## src/rtl/seq_freq_display.sv

```systemverilog
// Binary-to-decimal display driver: seq_num on HEX2..HEX0, freq_num on HEX5..HEX3, via serial double-dabble.
// Latency: W+2 cycles from leaving IDLE to HEX update; pin-to-HEX within W+5 edges (2-flop synchronizer included).
// No backpressure: input changes during a conversion are picked up by a fresh conversion on return to IDLE.
module seq_freq_display #(
    parameter int SEQ_W    = 8,
    parameter int FREQ_W   = 8,
    parameter int BLANK_LZ = 1
) (
    input  logic              CLK_50,
    input  logic              reset,
    input  logic [SEQ_W-1:0]  seq_num,
    input  logic [FREQ_W-1:0] freq_num,
    output logic              busy,
    output logic [6:0]        HEX0,
    output logic [6:0]        HEX1,
    output logic [6:0]        HEX2,
    output logic [6:0]        HEX3,
    output logic [6:0]        HEX4,
    output logic [6:0]        HEX5
);

    // Both operands are shifted in lockstep, so one counter serves the wider of the two.
    localparam int W = (SEQ_W > FREQ_W) ? SEQ_W : FREQ_W;

    typedef enum logic [1:0] {IDLE, LOAD, SHIFT, UPDATE} state_t;

    state_t state, state_nxt;

    logic [SEQ_W-1:0]  seq_meta, s_seq, last_seq;
    logic [FREQ_W-1:0] freq_meta, s_freq, last_freq;
    logic [W-1:0]      sr_seq, sr_freq;
    logic [11:0]       bcd_seq, bcd_freq;
    logic [3:0]        cnt;
    logic              valid;
    logic              changed;

    // Active-low segment pattern, bit6=g .. bit0=a; anything outside 0..9 shows blank.
    function automatic logic [6:0] seg7(input logic [3:0] d);
        logic [6:0] s;
        case (d)
            4'd0:    s = 7'h40;
            4'd1:    s = 7'h79;
            4'd2:    s = 7'h24;
            4'd3:    s = 7'h30;
            4'd4:    s = 7'h19;
            4'd5:    s = 7'h12;
            4'd6:    s = 7'h02;
            4'd7:    s = 7'h78;
            4'd8:    s = 7'h00;
            4'd9:    s = 7'h10;
            default: s = 7'h7F;
        endcase
        return s;
    endfunction

    // One double-dabble step: add 3 to each nibble >= 5, then shift left taking in the next binary bit.
    function automatic logic [11:0] dd_step(input logic [11:0] b, input logic in_bit);
        logic [11:0] adj;
        for (int i = 0; i < 3; i++) begin
            adj[i*4 +: 4] = (b[i*4 +: 4] >= 4'd5) ? b[i*4 +: 4] + 4'd3 : b[i*4 +: 4];
        end
        return 12'(adj << 1) | {11'b0, in_bit};
    endfunction

    // Three-digit segment word {hundreds, tens, units}; units always shown.
    function automatic logic [20:0] disp(input logic [11:0] b);
        logic [6:0] hs, ts;
        hs = ((BLANK_LZ != 0) && (b[11:8] == 4'd0)) ? 7'h7F : seg7(b[11:8]);
        ts = ((BLANK_LZ != 0) && (b[11:8] == 4'd0) && (b[7:4] == 4'd0)) ? 7'h7F : seg7(b[7:4]);
        return {hs, ts, seg7(b[3:0])};
    endfunction

    // Two-flop synchronizer from the slow_clk domain; left unreset so the current inputs are
    // already settled when reset releases and the first conversion snapshots them.
    always_ff @(posedge CLK_50) begin
        seq_meta  <= seq_num;
        s_seq     <= seq_meta;
        freq_meta <= freq_num;
        s_freq    <= freq_meta;
    end

    assign changed = ({s_seq, s_freq} != {last_seq, last_freq});

    // State register.
    always_ff @(posedge CLK_50 or posedge reset) begin
        if (reset) state <= IDLE;
        else       state <= state_nxt;
    end

    // Next-state and busy decode; busy covers LOAD plus the W shift cycles.
    always_comb begin
        state_nxt = state;
        busy      = 1'b0;
        case (state)
            IDLE:    if (!valid || changed) state_nxt = LOAD;
            LOAD: begin
                busy      = 1'b1;
                state_nxt = SHIFT;
            end
            SHIFT: begin
                busy = 1'b1;
                if (cnt == 4'd1) state_nxt = UPDATE;
            end
            UPDATE:  state_nxt = IDLE;
            default: state_nxt = IDLE;
        endcase
    end

    // Conversion datapath and display registers; HEX only moves in UPDATE so partial BCD never shows.
    always_ff @(posedge CLK_50 or posedge reset) begin
        if (reset) begin
            sr_seq    <= '0;
            sr_freq   <= '0;
            bcd_seq   <= '0;
            bcd_freq  <= '0;
            last_seq  <= '0;
            last_freq <= '0;
            cnt       <= '0;
            valid     <= 1'b0;
            HEX0      <= 7'h7F;
            HEX1      <= 7'h7F;
            HEX2      <= 7'h7F;
            HEX3      <= 7'h7F;
            HEX4      <= 7'h7F;
            HEX5      <= 7'h7F;
        end else begin
            case (state)
                LOAD: begin
                    sr_seq    <= W'(s_seq);
                    sr_freq   <= W'(s_freq);
                    last_seq  <= s_seq;
                    last_freq <= s_freq;
                    bcd_seq   <= '0;
                    bcd_freq  <= '0;
                    cnt       <= 4'(W);
                end
                SHIFT: begin
                    bcd_seq  <= dd_step(bcd_seq, sr_seq[W-1]);
                    bcd_freq <= dd_step(bcd_freq, sr_freq[W-1]);
                    sr_seq   <= sr_seq << 1;
                    sr_freq  <= sr_freq << 1;
                    cnt      <= cnt - 4'd1;
                end
                UPDATE: begin
                    {HEX2, HEX1, HEX0} <= disp(bcd_seq);
                    {HEX5, HEX4, HEX3} <= disp(bcd_freq);
                    valid              <= 1'b1;
                end
                default: ;
            endcase
        end
    end

endmodule
```

## config.mk

```make
export PLATFORM = asap7
export DESIGN_NAME = seq_freq_display
export DESIGN_NICKNAME = d
export VERILOG_FILES = /design/src/rtl/seq_freq_display.sv
export SDC_FILE = /design/constraint.sdc
export NUM_CORES = 1
export LEC_CHECK = 0
export BUFFER_PORTS_ARGS = -buffer_cell BUFx2_ASAP7_75t_R
export CAP_MARGIN = 15
export CORE_ASPECT_RATIO = 1.2
export CORE_MARGIN = 2
export CORE_UTILIZATION = 50
export CORNER = BC
export DETAILED_ROUTE_END_ITERATION = 8
export PLACE_DENSITY_LB_ADDON = 0.25
export SYNTH_ARGS = -nofsm -noshare
export SYNTH_HDL_FRONTEND = slang
export SYNTH_SLANG_ARGS = --single-unit
export TNS_END_PERCENT = 100
```

## constraint.sdc

```tcl
# times in ps, capacitances in fF
create_clock -name CLK_50 -period 440 [get_ports CLK_50]
set_input_delay 88 -clock CLK_50 [delete_from_list [all_inputs] [get_ports CLK_50]]
set_output_delay 88 -clock CLK_50 [all_outputs]
set_load 1 [all_outputs]
```

### After elaboration in Yosys (flattened, before gate mapping)

Memory sizes are Yosys's and may differ from the RTL's. A register that Yosys moved wholly into a read port is not among the register bits.
Index checks and enable logic that the tools add are counted.

* flip-flop bits (word level): 123
* ROM bits: 672
* output and inout port bits: 43
* memories: 6

Memories
* (name not given): depth 16, width 7, rd ports 1, clocked after Yosys merged registers in 0, write ports 0, RTL line 40 `case (d)`
* (name not given): depth 16, width 7, rd ports 1, clocked after Yosys merged registers in 0, write ports 0, RTL line 40
* (name not given): depth 16, width 7, rd ports 1, clocked after Yosys merged registers in 1, write ports 0, RTL line 40
* (name not given): depth 16, width 7, rd ports 1, clocked after Yosys merged registers in 0, write ports 0, RTL line 40
* (name not given): depth 16, width 7, rd ports 1, clocked after Yosys merged registers in 0, write ports 0, RTL line 40
* (name not given): depth 16, width 7, rd ports 1, clocked after Yosys merged registers in 1, write ports 0, RTL line 40

* add/sub/neg operators: 7
* order comparisons: 6
* eq/ne operators: 7
* muxes and demuxes: 19
* bitwise gates (word level): 2
* reductions and logical operators: 12

Operators by type and width (count)
* $pmux W12 S2: 2
* $pmux W8 S2: 2
* $mux W7: 4
* $ge A4 B3 Y1 const B: 6
* $or A12 B1 Y12: 2
* $add A4 B2 Y4 const B: 4
* $logic_not A4 Y1: 4
* $mux W4: 4
* $ne A16 B16 Y1: 1
* $pmux W2 S4: 1
* $pmux W4 S2: 1
* $add A3 B2 Y3 const B: 2
* $mux W3: 2
* $eq A2 B2 Y1 const B: 2
* $eq A4 B1 Y1 const B: 1
* $mux W2: 2
* $ne A2 B2 Y1 const B: 2
* $sub A4 B1 Y4 const B: 1
* $eq A2 B1 Y1 const B: 1
* $logic_and A1 B1 Y1: 2
* $logic_not A2 Y1: 1
* $reduce_and A2 Y1: 1
* $reduce_bool A2 Y1: 1
* $reduce_or A2 Y1: 1
* other kinds (3): 3

### Depth between registers and ports, before layout

Gate-level depths: netlist of run 1.

* depth in word-level cells: 4
* depth in mapped cells: 6
* depth with buffers taken out: 4

### Least setup slack after synthesis of run 1

No wires, ideal clock.

* path kind: register -> output
* start point: register state[1]
* end point: output busy
* data arrival time: 120.9 ps
* required time: 352.0 ps
* setup slack: 231.1 ps
* stages on the path, launching flop included: 4
* buffers on the path: 1
* path through: DFFASRHQNx1 -> BUFx3 -> XNOR2x2 -> INVx2

* cells in the longest elaborated chain, start to end: 3
* elaborated cells on any way between the ends: 4
* those cells by class: 2 x eq/ne; 1 x mux; 1 x reduce/logical

Ends and longest elaborated chain
* from (decl): RTL line 27 `state_t state, state_nxt;`
* from (signal assigned): RTL line 87 `else state <= state_nxt;`
* $eq A2 B2 Y1 / $eq A2 B1 Y1 (equally long branches): RTL line 94 `case (state)`
* $reduce_or A2 Y1 (no source line) (*)
* $mux W1 (*): RTL line 94
* to (decl): RTL line 13 `output logic busy,`

Mark *: on every way between the ends. The rest lies on a longest branch, timed or not.

### Worst setup path in the final report of run 1

* start point: register state[0]
* end point: output busy

Same word-level chain as after synthesis.

==> qor.yml, run 1 <==
r2r_cells: 4
synth_seq_cells: 137
synth-xor-area-share_pct: 4.612
path_cells: "XNOR2x2, INVx2, BUFx2"
synth.largest_area_cell: "DFFASRHQNx1"
p_leak_uw: 0.05538
cp-start-kind: "flip-flop"
clkSinkCount: 137
htreeDepth: 4
io_pins: 61
synth_cells: 674
die_area_um2: 331.7
fin_crit_sh_pct: 78.35
async_flop_share_pct: 76.64
critical_path_buf_inv_count: 2
drtIter0Drc: 235
grt_setup_unrepaired: "no"
layout.nets: 829
area_delta_synth_final_pct: 14.20
r2r_start: "state[0]"
end_kind: "primary output"
switching_power_uw: 1048
fin_setup_tns_ps: 0
synth_area_leaders: "DFFASRHQNx1 39%, DFFHQNx1 9.3%, AO21x1 5.2%"
num_vias: 6522
cts_hold_buf: 0
wl_per_cell_um: 1.869
setup_viol: 0
period_minus_slack_ps: 344.7
port_buffers: 60
drc: 0
worstSetupStartpoint: "state[0]"
ys_types: 37
worst_slew_pin_slew_ps: 166.2
postRouteAntennaNets: 0
finish.utilization_pct: 57.98
gp_congestion: 0.5700
first_pass_iters: 4
cp.arrival_ps: 257
cts-buffers-inserted: 17
vias_per_cell: 6.953
clkPwrFrac_pct: 18.0
rows: 57
multi_input_area_um2: 43.11
clk_transition_reported_paths_ps: 12
max_cap_viol_count: 0
seq_area_um2: 49.13
cts_setup_buffers: 0
cts_resized: 0
hold_class: "in2reg"
clockRootBuffer: "BUFx4"
synth_top_area_share_pct: 39.47
max-slew-margin-rel_pct: 48.05
fmax_mhz: 2901
die_x_um: 16.96
drive_gt1_share_pct: 26.46
hold_end: "seq_meta[6]"
hold_viol_final: 0
cts_buffer_depth: 2
dp_hpwl_mm: 1.218
synthFlopType: "DFFASRHQNx1"
finalMaxSlewViolations: 0
diodes: 0
grt_usage_pct: 6.523
r2r_slack_ps: 128
p_sw_share_pct: 37.95
peakVddDrop_uv: 5607
synth-simple-area-share_pct: 12.07
overflow: 0
yosysSeqAreaShare_pct: 48.73
num-fill-cells: 1015
ys_warn_count: 1
slowest_stage: "DFFASRHQNx1"
combPwrFrac_pct: 45.7
grt_pass1_wl_mm: 2.894
crit_fanout: 20
wl_mm: 1.753
slowest_delay_ps: 86
synth_comb_area_leader: "compound AO/OA/AOI/OAI gates"
start_util_pct: 50.77
critPathRequiredTime_ps: 352
cts_tree: "done"
synth-compound-area-share_pct: 25.94
r2r_end: "HEX5[4]"
status: "completed"
die-height_um: 19.56
p_int_uw: 1714
grt_max_degree: 63
grt_pass1_vias: 5951
synth_fa_ha_area_share_pct: 0.1301
synth.avg_cell_area_um2: 0.1496
power.density_nw_per_um2: 23990
syn_area_um2: 100.8
min_delay_path_depth: 1
fin_skew_ps: 6.808
worstSetupPathType: "reg2out"
p_seq_share_pct: 36.3
clk_latency_ps: 64
holdCritStartpoint: "seq_num[6]"
core_um2: 198.6
crit_family: "flip-flops"
Yosys cell counts (3+ instances only):
library cell    n
DFFASRHQNx1   105
INVx1          97
AO21x1         60
BUFx2          45
OA21x2         37
AND3x1         32
DFFHQNx1       32
AOI21x1        31
NAND2x1        26
AND2x2         25
XOR2x2         19
AO32x1         15
NOR2x1         15
OAI21x1        15
OR3x1          14
AOI221x1       12
OA211x2        11
XNOR2x2        10
AND4x1          9
AO221x1         8
AOI22x1         8
OR4x1           7
OA31x2          6
AO22x1          5
OAI22x1         5
BUFx3           4
AOI211x1        3
BUFx6f          3
NAND3x1         3
OR2x2           3
layer usage:
metal  GRT usage, %  up-vias  wire (um)
M3            13.49      325        919
M4            1.919       60        143
M6                0        0          0
M7                0        -          0
M1                -     2467          -
M2            14.59     3670        649
M5            1.790        0         41
cell families after synthesis:
group / Yosys count
AND/OR/NAND/NOR: 134
flip-flops: 137
XOR/XNOR: 29
other: 1
AO/OA/AOI/OAI: 220
buffers and inverters: 152
adder cells (fa/ha/maj): 1
sequential cells by signal, summed over array words and instances, names as in the netlist:
register / count
HEX0: 7
HEX1: 7
HEX2: 7
HEX3: 7
HEX4: 7
HEX5: 7
bcd_freq: 12
bcd_seq: 12
cnt: 4
freq_meta: 8
last_freq: 8
last_seq: 8
s_freq: 8
s_seq: 8
seq_meta: 8
sr_freq: 8
sr_seq: 8
state: 2
valid: 1
stage by stage:
stage / total power, uW / worst slack [ps] / area (um2) / hold WS, ps / instances
after floorplan: 2132 / 30.74 / 105.4 / 28.16 / 778
after global placement: 2255 / 145.1 / 109.5 / 28.26 / 905
after detailed placement: 2277 / 136.6 / 109.5 / 28.41 / 905
after CTS: 2773 / 102.0 / 114.8 / 22.63 / 937
after global routing: 2864 / 89.48 / 115.2 / 19.08 / 938
final: 2763 / 95.28 / 115.2 / 22.92 / 938
worst max-delay path by stage:
stage,endpoint,slack [ps],cells past startpoint
floorplan,HEX0[0],31,1
global placement,HEX5[4],145,4
detailed placement,HEX5[4],137,4
CTS,busy,102,3
global route,busy,89,3
finish,busy,95,3
cell usage in the layout (no fill, tap or decap), drive strengths merged, types with 14 or more instances in the layout:
cell,netlist,layout
DFFASRHQN,105,105
TIEHI,1,105
INV,99,105
BUF,53,93
AO21,60,60
OA21,37,37
AND3,32,32
DFFHQN,32,32
AOI21,31,31
NAND2,26,26
AND2,25,25
XOR2,19,19
NOR2,15,15
OAI21,15,15
AO32,15,15
OR3,14,14
power by group through the flow:
stage	Sequential, uW	Clock [uW]	Combinational [uW]
2_1_floorplan	875	0	1260
3_3_place_gp	1010	0	1250
3_5_place_dp	1010	0	1260
4_1_cts	1000	501	1270
5_1_grt	1020	518	1330
6_report	1000	497	1260
area by class of cell:
class | count | area share, %
tap | 114 | 2.887
sequential | 137 | 42.67
inverter | 99 | 3.811
clock buffer | 26 | 4.242
timing repair buffer | 67 | 4.583
tie | 105 | 3.988
multi-input combinational | 384 | 37.44
clock inverter | 6 | 0.3798
No activity file was read; power rests on OpenSTA's default activity.
==> run 2: changes to the inputs <==
Clock period 440 ps to 305 ps, I/O delays scaled along.
==> run 2 against run 1 <==
Against the previous run: worst hold slack lost 17 ps; worst setup slack worse by 77 ps; core utilization grew 1.0 points; clock skew decreased by 2.9 ps; largest power group unchanged; critical path type unchanged; sequential power is 43% higher; clock power rose by 46%; critical path depth is 1 higher; sequential share of layout area decreased by 0.73 points; via count increased by 1.7%; sequential cell count stayed put; die area is the same; total power increased by 46%.
==> qor.yml, run 2 (synthesis results as in run 1) <==
status: "completed"
wl_m4_um: 150  # +4.9%
rows: 57  # unchanged
first_pass_iters: 3  # -1
htreeDepth: 4  # unchanged
reg_top3: "bcd_freq: 12 flops, bcd_seq: 12 flops"
drtIter0Drc: 268  # +14%
r2r_start: "state[0]"
layout.nets: 853  # +2.9%
max-slew-margin-rel_pct: 67.22  # +19 points
wl_per_cell_um: 1.927  # +3.1%
setup_viol: 0  # unchanged
slowest_stage: "DFFASRHQNx1"
clk_latency_ps: 62  # -2 ps
cts_buffer_depth: 2  # unchanged
wl_mm: 1.854  # +5.8%
cts_resized: 0  # unchanged
end_kind: "primary output"
highest_layer: "M5"
fmax_mhz: 3493
layout_common_cells: "105 x DFFASRHQNx1, 105 x TIEHIx1, 96 x INVx1"
r2r_end: "HEX1[4]"
cts_tree: "done"
r2r_slack_ps: 76  # -52 ps
gp_congestion: 0.5648  # -0.91%
die-height_um: 19.56  # unchanged
critPathRequiredTime_ps: 244  # -108 ps
cts-buffers-inserted: 17  # unchanged
cp.arrival_ps: 225  # -31 ps
grt_pass1_vias: 6324  # +6.3%
grt_pass1_wl_mm: 3.043  # +5.1%
vias_per_cell: 6.892  # -0.88%
fin_crit_sh_pct: 93.88
num_vias: 6630  # +1.7%
max_cap_viol_count: 0  # unchanged
area_delta_synth_final_pct: 16.19
clk_transition_reported_paths_ps: 13  # +2 ps
peakVddDrop_uv: 8228  # +47%
worstSetupPathType: "reg2out"
clockRootBuffer: "BUFx4"
start_util_pct: 50.77  # unchanged
multi_input_area_um2: 43.11  # unchanged
route.layer.m2.wl_um: 669  # +3.1%
overflow: 0  # unchanged
hold_class: "in2async"
p_leak_uw: 0.05670  # +2.4%
slowest_delay_ps: 71  # -15 ps
drive_gt1_share_pct: 28.54  # +2.1 points
die_x_um: 16.96  # unchanged
postRouteAntennaNets: 0  # unchanged
io_pins: 61  # unchanged
die_area_um2: 331.7  # unchanged
grt_max_degree: 48  # -24%
crit_fanout: 32  # +60%
num-fill-cells: 1037  # +2.2%
drc: 0  # unchanged
crit_family: "flip-flops"
fin_skew_ps: 3.881  # -2.928 ps
seq_area_um2: 49.13  # unchanged
cp-start-kind: "flip-flop"
finalMaxSlewViolations: 0  # unchanged
power.density_nw_per_um2: 34390  # +43%
dp_hpwl_mm: 1.294  # +6.3%
path_cells: "BUFx6f, XNOR2x2, INVx2, BUFx2"
r2r_cells: 4  # unchanged
diodes: 0  # unchanged
core_um2: 198.6  # unchanged
clkSinkCount: 137  # unchanged
period_minus_slack_ps: 286.3
wl_m3_mm: 1.004  # +9.2%
whs_ps: 5.774  # -17.15 ps
hold_viol_final: 0  # unchanged
worst_slew_pin_slew_ps: 104.9  # -61.33 ps
grt_usage_pct: 6.858  # +0.33 points
fin_setup_tns_ps: 0  # unchanged
critical_path_buf_inv_count: 3  # +1
finish.utilization_pct: 58.99  # +1.0 points
port_buffers: 60  # unchanged
grt_setup_unrepaired: "no"
-- run 2: cell count changes in the layout (fill, tap and decap cells not counted), sizes merged --
cell / before / now
INV: 105 / 109
CKINVDC: 0 / 1
BUF: 93 / 112
-- run 2: worst max-delay path by stage --
| stage | depth (start not counted) | end | start | slack (ps) |
|---|---|---|---|---|
| floorplan | 1 | HEX0[0] | reset | 81 |
| global placement | 4 | HEX1[4] | state[0] | 84 |
| detailed placement | 4 | HEX1[4] | state[0] | 79 |
| CTS | 4 | busy | state[0] | 18 |
| global route | 4 | busy | state[0] | 8 |
| finish | 4 | busy | state[0] | 19 |
-- run 2: per-layer routing --
metal  GRT usage, %  up-vias
M1                -     2515
M6                0        0
M7                0        -
M4            2.074       42
M3            14.89      335
M2            14.78     3738
M5            1.477        0
-- run 2: final cells by class --
class | instances | area share (%)
tie cells | 105 | 3.920
flip-flops and latches | 137 | 41.94
inverters | 99 | 3.746
clock buffers | 21 | 3.746
repair buffers | 91 | 5.998
multi-input cells | 384 | 36.80
clock inverters | 11 | 1.020
well taps | 114 | 2.837
-- run 2: stage by stage --
step / cells / worst slack (ps) / power, uW / cell area, um2
after floorplan: 778 / 80.88 / 3071 / 105.4
after global placement: 914 / 83.74 / 3281 / 110.4
after detailed placement: 914 / 78.83 / 3316 / 110.4
after CTS: 962 / 17.59 / 4042 / 117.2
after global routing: 962 / 7.730 / 4174 / 117.2
final: 962 / 18.68 / 4030 / 117.2
-- run 2: power breakdown --
group | internal, uW | switching [uW]
registers | 1060 | 367
clock network | 428 | 297
logic | 982 | 894
-- run 2: repair_timing --
action	4_1_cts	5_1_grt
setup buffers	0	0
hold buffers	16	0
endpoints found under the hold margin	16	0
==> run 3: changes to the inputs <==
Settings changed: BUFFER_PORTS_ARGS -buffer_cell BUFx2_ASAP7_75t_R to unset, DONT_BUFFER_PORTS set to 1.
==> run 3 against run 2 <==
Against the previous run: non-clock buffer count shrank 38; cell area is 1.6% lower; worst hold slack improved by 0.62 ps; wire length is 2.5% lower; sequential share of layout area grew 0.68 points; final cell count decreased by 4.0%; die area unchanged; clock skew up 0.066 ps; register-to-register slack worse by 22 ps; critical path depth decreased by 2; critical path type unchanged.
==> qor.yml, run 3 (synthesis results as in run 1) <==
cp-start-kind: "flip-flop"
finalMaxSlewViolations: 0  # unchanged
dp_cells: 856  # -6.3%
power_uw: 4052  # +0.54%
first_pass_iters: 4  # +1
wl_per_cell_um: 1.957  # +1.5%
cts_resized: 0  # unchanged
reg_top3: "bcd_freq: 12 flops, bcd_seq: 12 flops"
setup_viol: 0  # unchanged
core_um2: 198.6  # unchanged
num_vias: 6462  # -2.5%
grt_pass1_wl_mm: 2.938  # -3.5%
power.density_nw_per_um2: 35140  # +2.2%
worst_slew_pin_slew_ps: 181.9  # +76.99 ps
drc: 0  # unchanged
clk_latency_ps: 62  # about the same
rows: 57  # unchanged
hold_class: "in2async"
cts-buffers-inserted: 17  # unchanged
start_util_pct: 50.77  # unchanged
vias_per_cell: 6.994  # +1.5%
end_kind: "primary output"
die-height_um: 19.56  # unchanged
clockRootBuffer: "BUFx4"
area_delta_synth_final_pct: 14.34
io_pins: 61  # unchanged
die_area_um2: 331.7  # unchanged
cts_tree: "done"
max-slew-margin-rel_pct: 43.16  # -24 points
layout_common_cells: "105 x DFFASRHQNx1, 105 x TIEHIx1, 96 x INVx1"
status: "completed"
htreeDepth: 4  # unchanged
layout.cells.non_filler: 924  # -4.0%
dp_hpwl_mm: 1.264  # -2.3%
drtIter0Drc: 181  # -32%
fmax_mhz: 3574  # +2.3%
grt_pass1_vias: 5969  # -5.6%
critPathRequiredTime_ps: 244  # about the same
clkSinkCount: 137  # unchanged
p_leak_uw: 0.05612  # -1.0%
cp.arrival_ps: 219  # -7 ps
cts_buffer_depth: 2  # unchanged
place_ws_ps: 55.58  # -23.24 ps
layout.nets: 815  # -4.5%
grt_max_degree: 47  # -2.1%
overflow: 0  # unchanged
grt_setup_unrepaired: "no"
clk_transition_reported_paths_ps: 12  # -2 ps
fin_ws_ps: 25.19  # +6.511 ps
diodes: 0  # unchanged
max_cap_viol_count: 0  # unchanged
worstSetupPathType: "reg2out"
fin_setup_tns_ps: 0  # unchanged
die_x_um: 16.96  # unchanged
peakVddDrop_uv: 8053  # -2.1%
port_buffers: 0  # -100%
drive_gt1_share_pct: 25.19  # -3.4 points
postRouteAntennaNets: 0  # unchanged
gp_congestion: 0.5762  # +2.0%
fin_crit_sh_pct: 91.74  # -2.1 points
grt_usage_pct: 6.696  # -0.16 points
wl_mm: 1.808  # -2.5%
crit_fanout: 19  # -41%
fin_skew_ps: 3.947  # +0.06629 ps
period_minus_slack_ps: 279.8  # -6.511 ps
hold_viol_final: 0  # unchanged
run 3: cell types whose count changed in the layout (fill, tap and decap cells not counted):
cell / change
INVx3: -2
BUFx3: +6
INVx6: -1
BUFx24: +3
INVx5: +2
CKINVDCx5p33: -1
BUFx2: -44
BUFx4f: -1
run 3: layer usage:
layer / vias up / part of all wire, % / wire length (um) / global-route usage, %
M1: 2439 / - / - / -
M6: 0 / 0 / 0 / 0
M7: - / 0 / 0 / 0
M4: 54 / 8.8 / 160 / 2.193
M3: 361 / 52 / 948 / 14.09
M5: 0 / 2.9 / 53 / 2.090
M2: 3608 / 36 / 645 / 14.24
run 3: final cells by class:
type | instances | area [um2]
fill | 954 | 83.32
sequential | 137 | 49.13
multi-input combinational | 384 | 43.11
clock buffer | 23 | 5.584
tie | 105 | 4.593
inverter | 99 | 4.389
timing repair buffer | 53 | 4.345
tap | 114 | 3.324
clock inverter | 9 | 0.8165
run 3: metrics by stage:
stage | hold slack [ps] | utilization, % | area, um2
floorplan | 28.16 | - | 105.4
global placement | 28.30 | 53.45 | 106.2
detailed placement | 28.64 | 53.45 | 106.2
CTS | 7.468 | 57.84 | 114.9
global route | 5.888 | 58.05 | 115.3
finish | 6.390 | 58.05 | 115.3
run 3: worst max-delay path, stage by stage (launching register included):
cell         delay, ps
DFFASRHQNx1         74
XNOR2x2             56
INVx2               22
run 3: final timing paths:
path	start	end	slack, ps	cells past startpoint
worst max-delay path	state[1]	busy	25	2
worst min-delay path	reset	bcd_freq[7]	6	1
worst max register to register	state[1]	HEX2[3]	54	3
worst min register to register	seq_meta[2]	s_seq[2]	27	1
max in group asynchronous	reset	HEX4[0]	201	2
min in group CLK_50	freq_num[0]	freq_meta[0]	9	2
run 3: power by group:
group          switching, uW  internal [uW]  leakage [uW]  total [uW]
sequential               338           1060        0.0173        1400
combinational            895            913        0.0327        1810
clock                    298            546       0.00611         844
total                   1530           2520        0.0561        4050
run 3: timing repair:
item / in CTS / in global routing
endpoints found under the setup margin: 0 / 1
endpoints found under the hold margin: 16 / 0
hold buffers: 32 / 0
setup buffers: 0 / 4
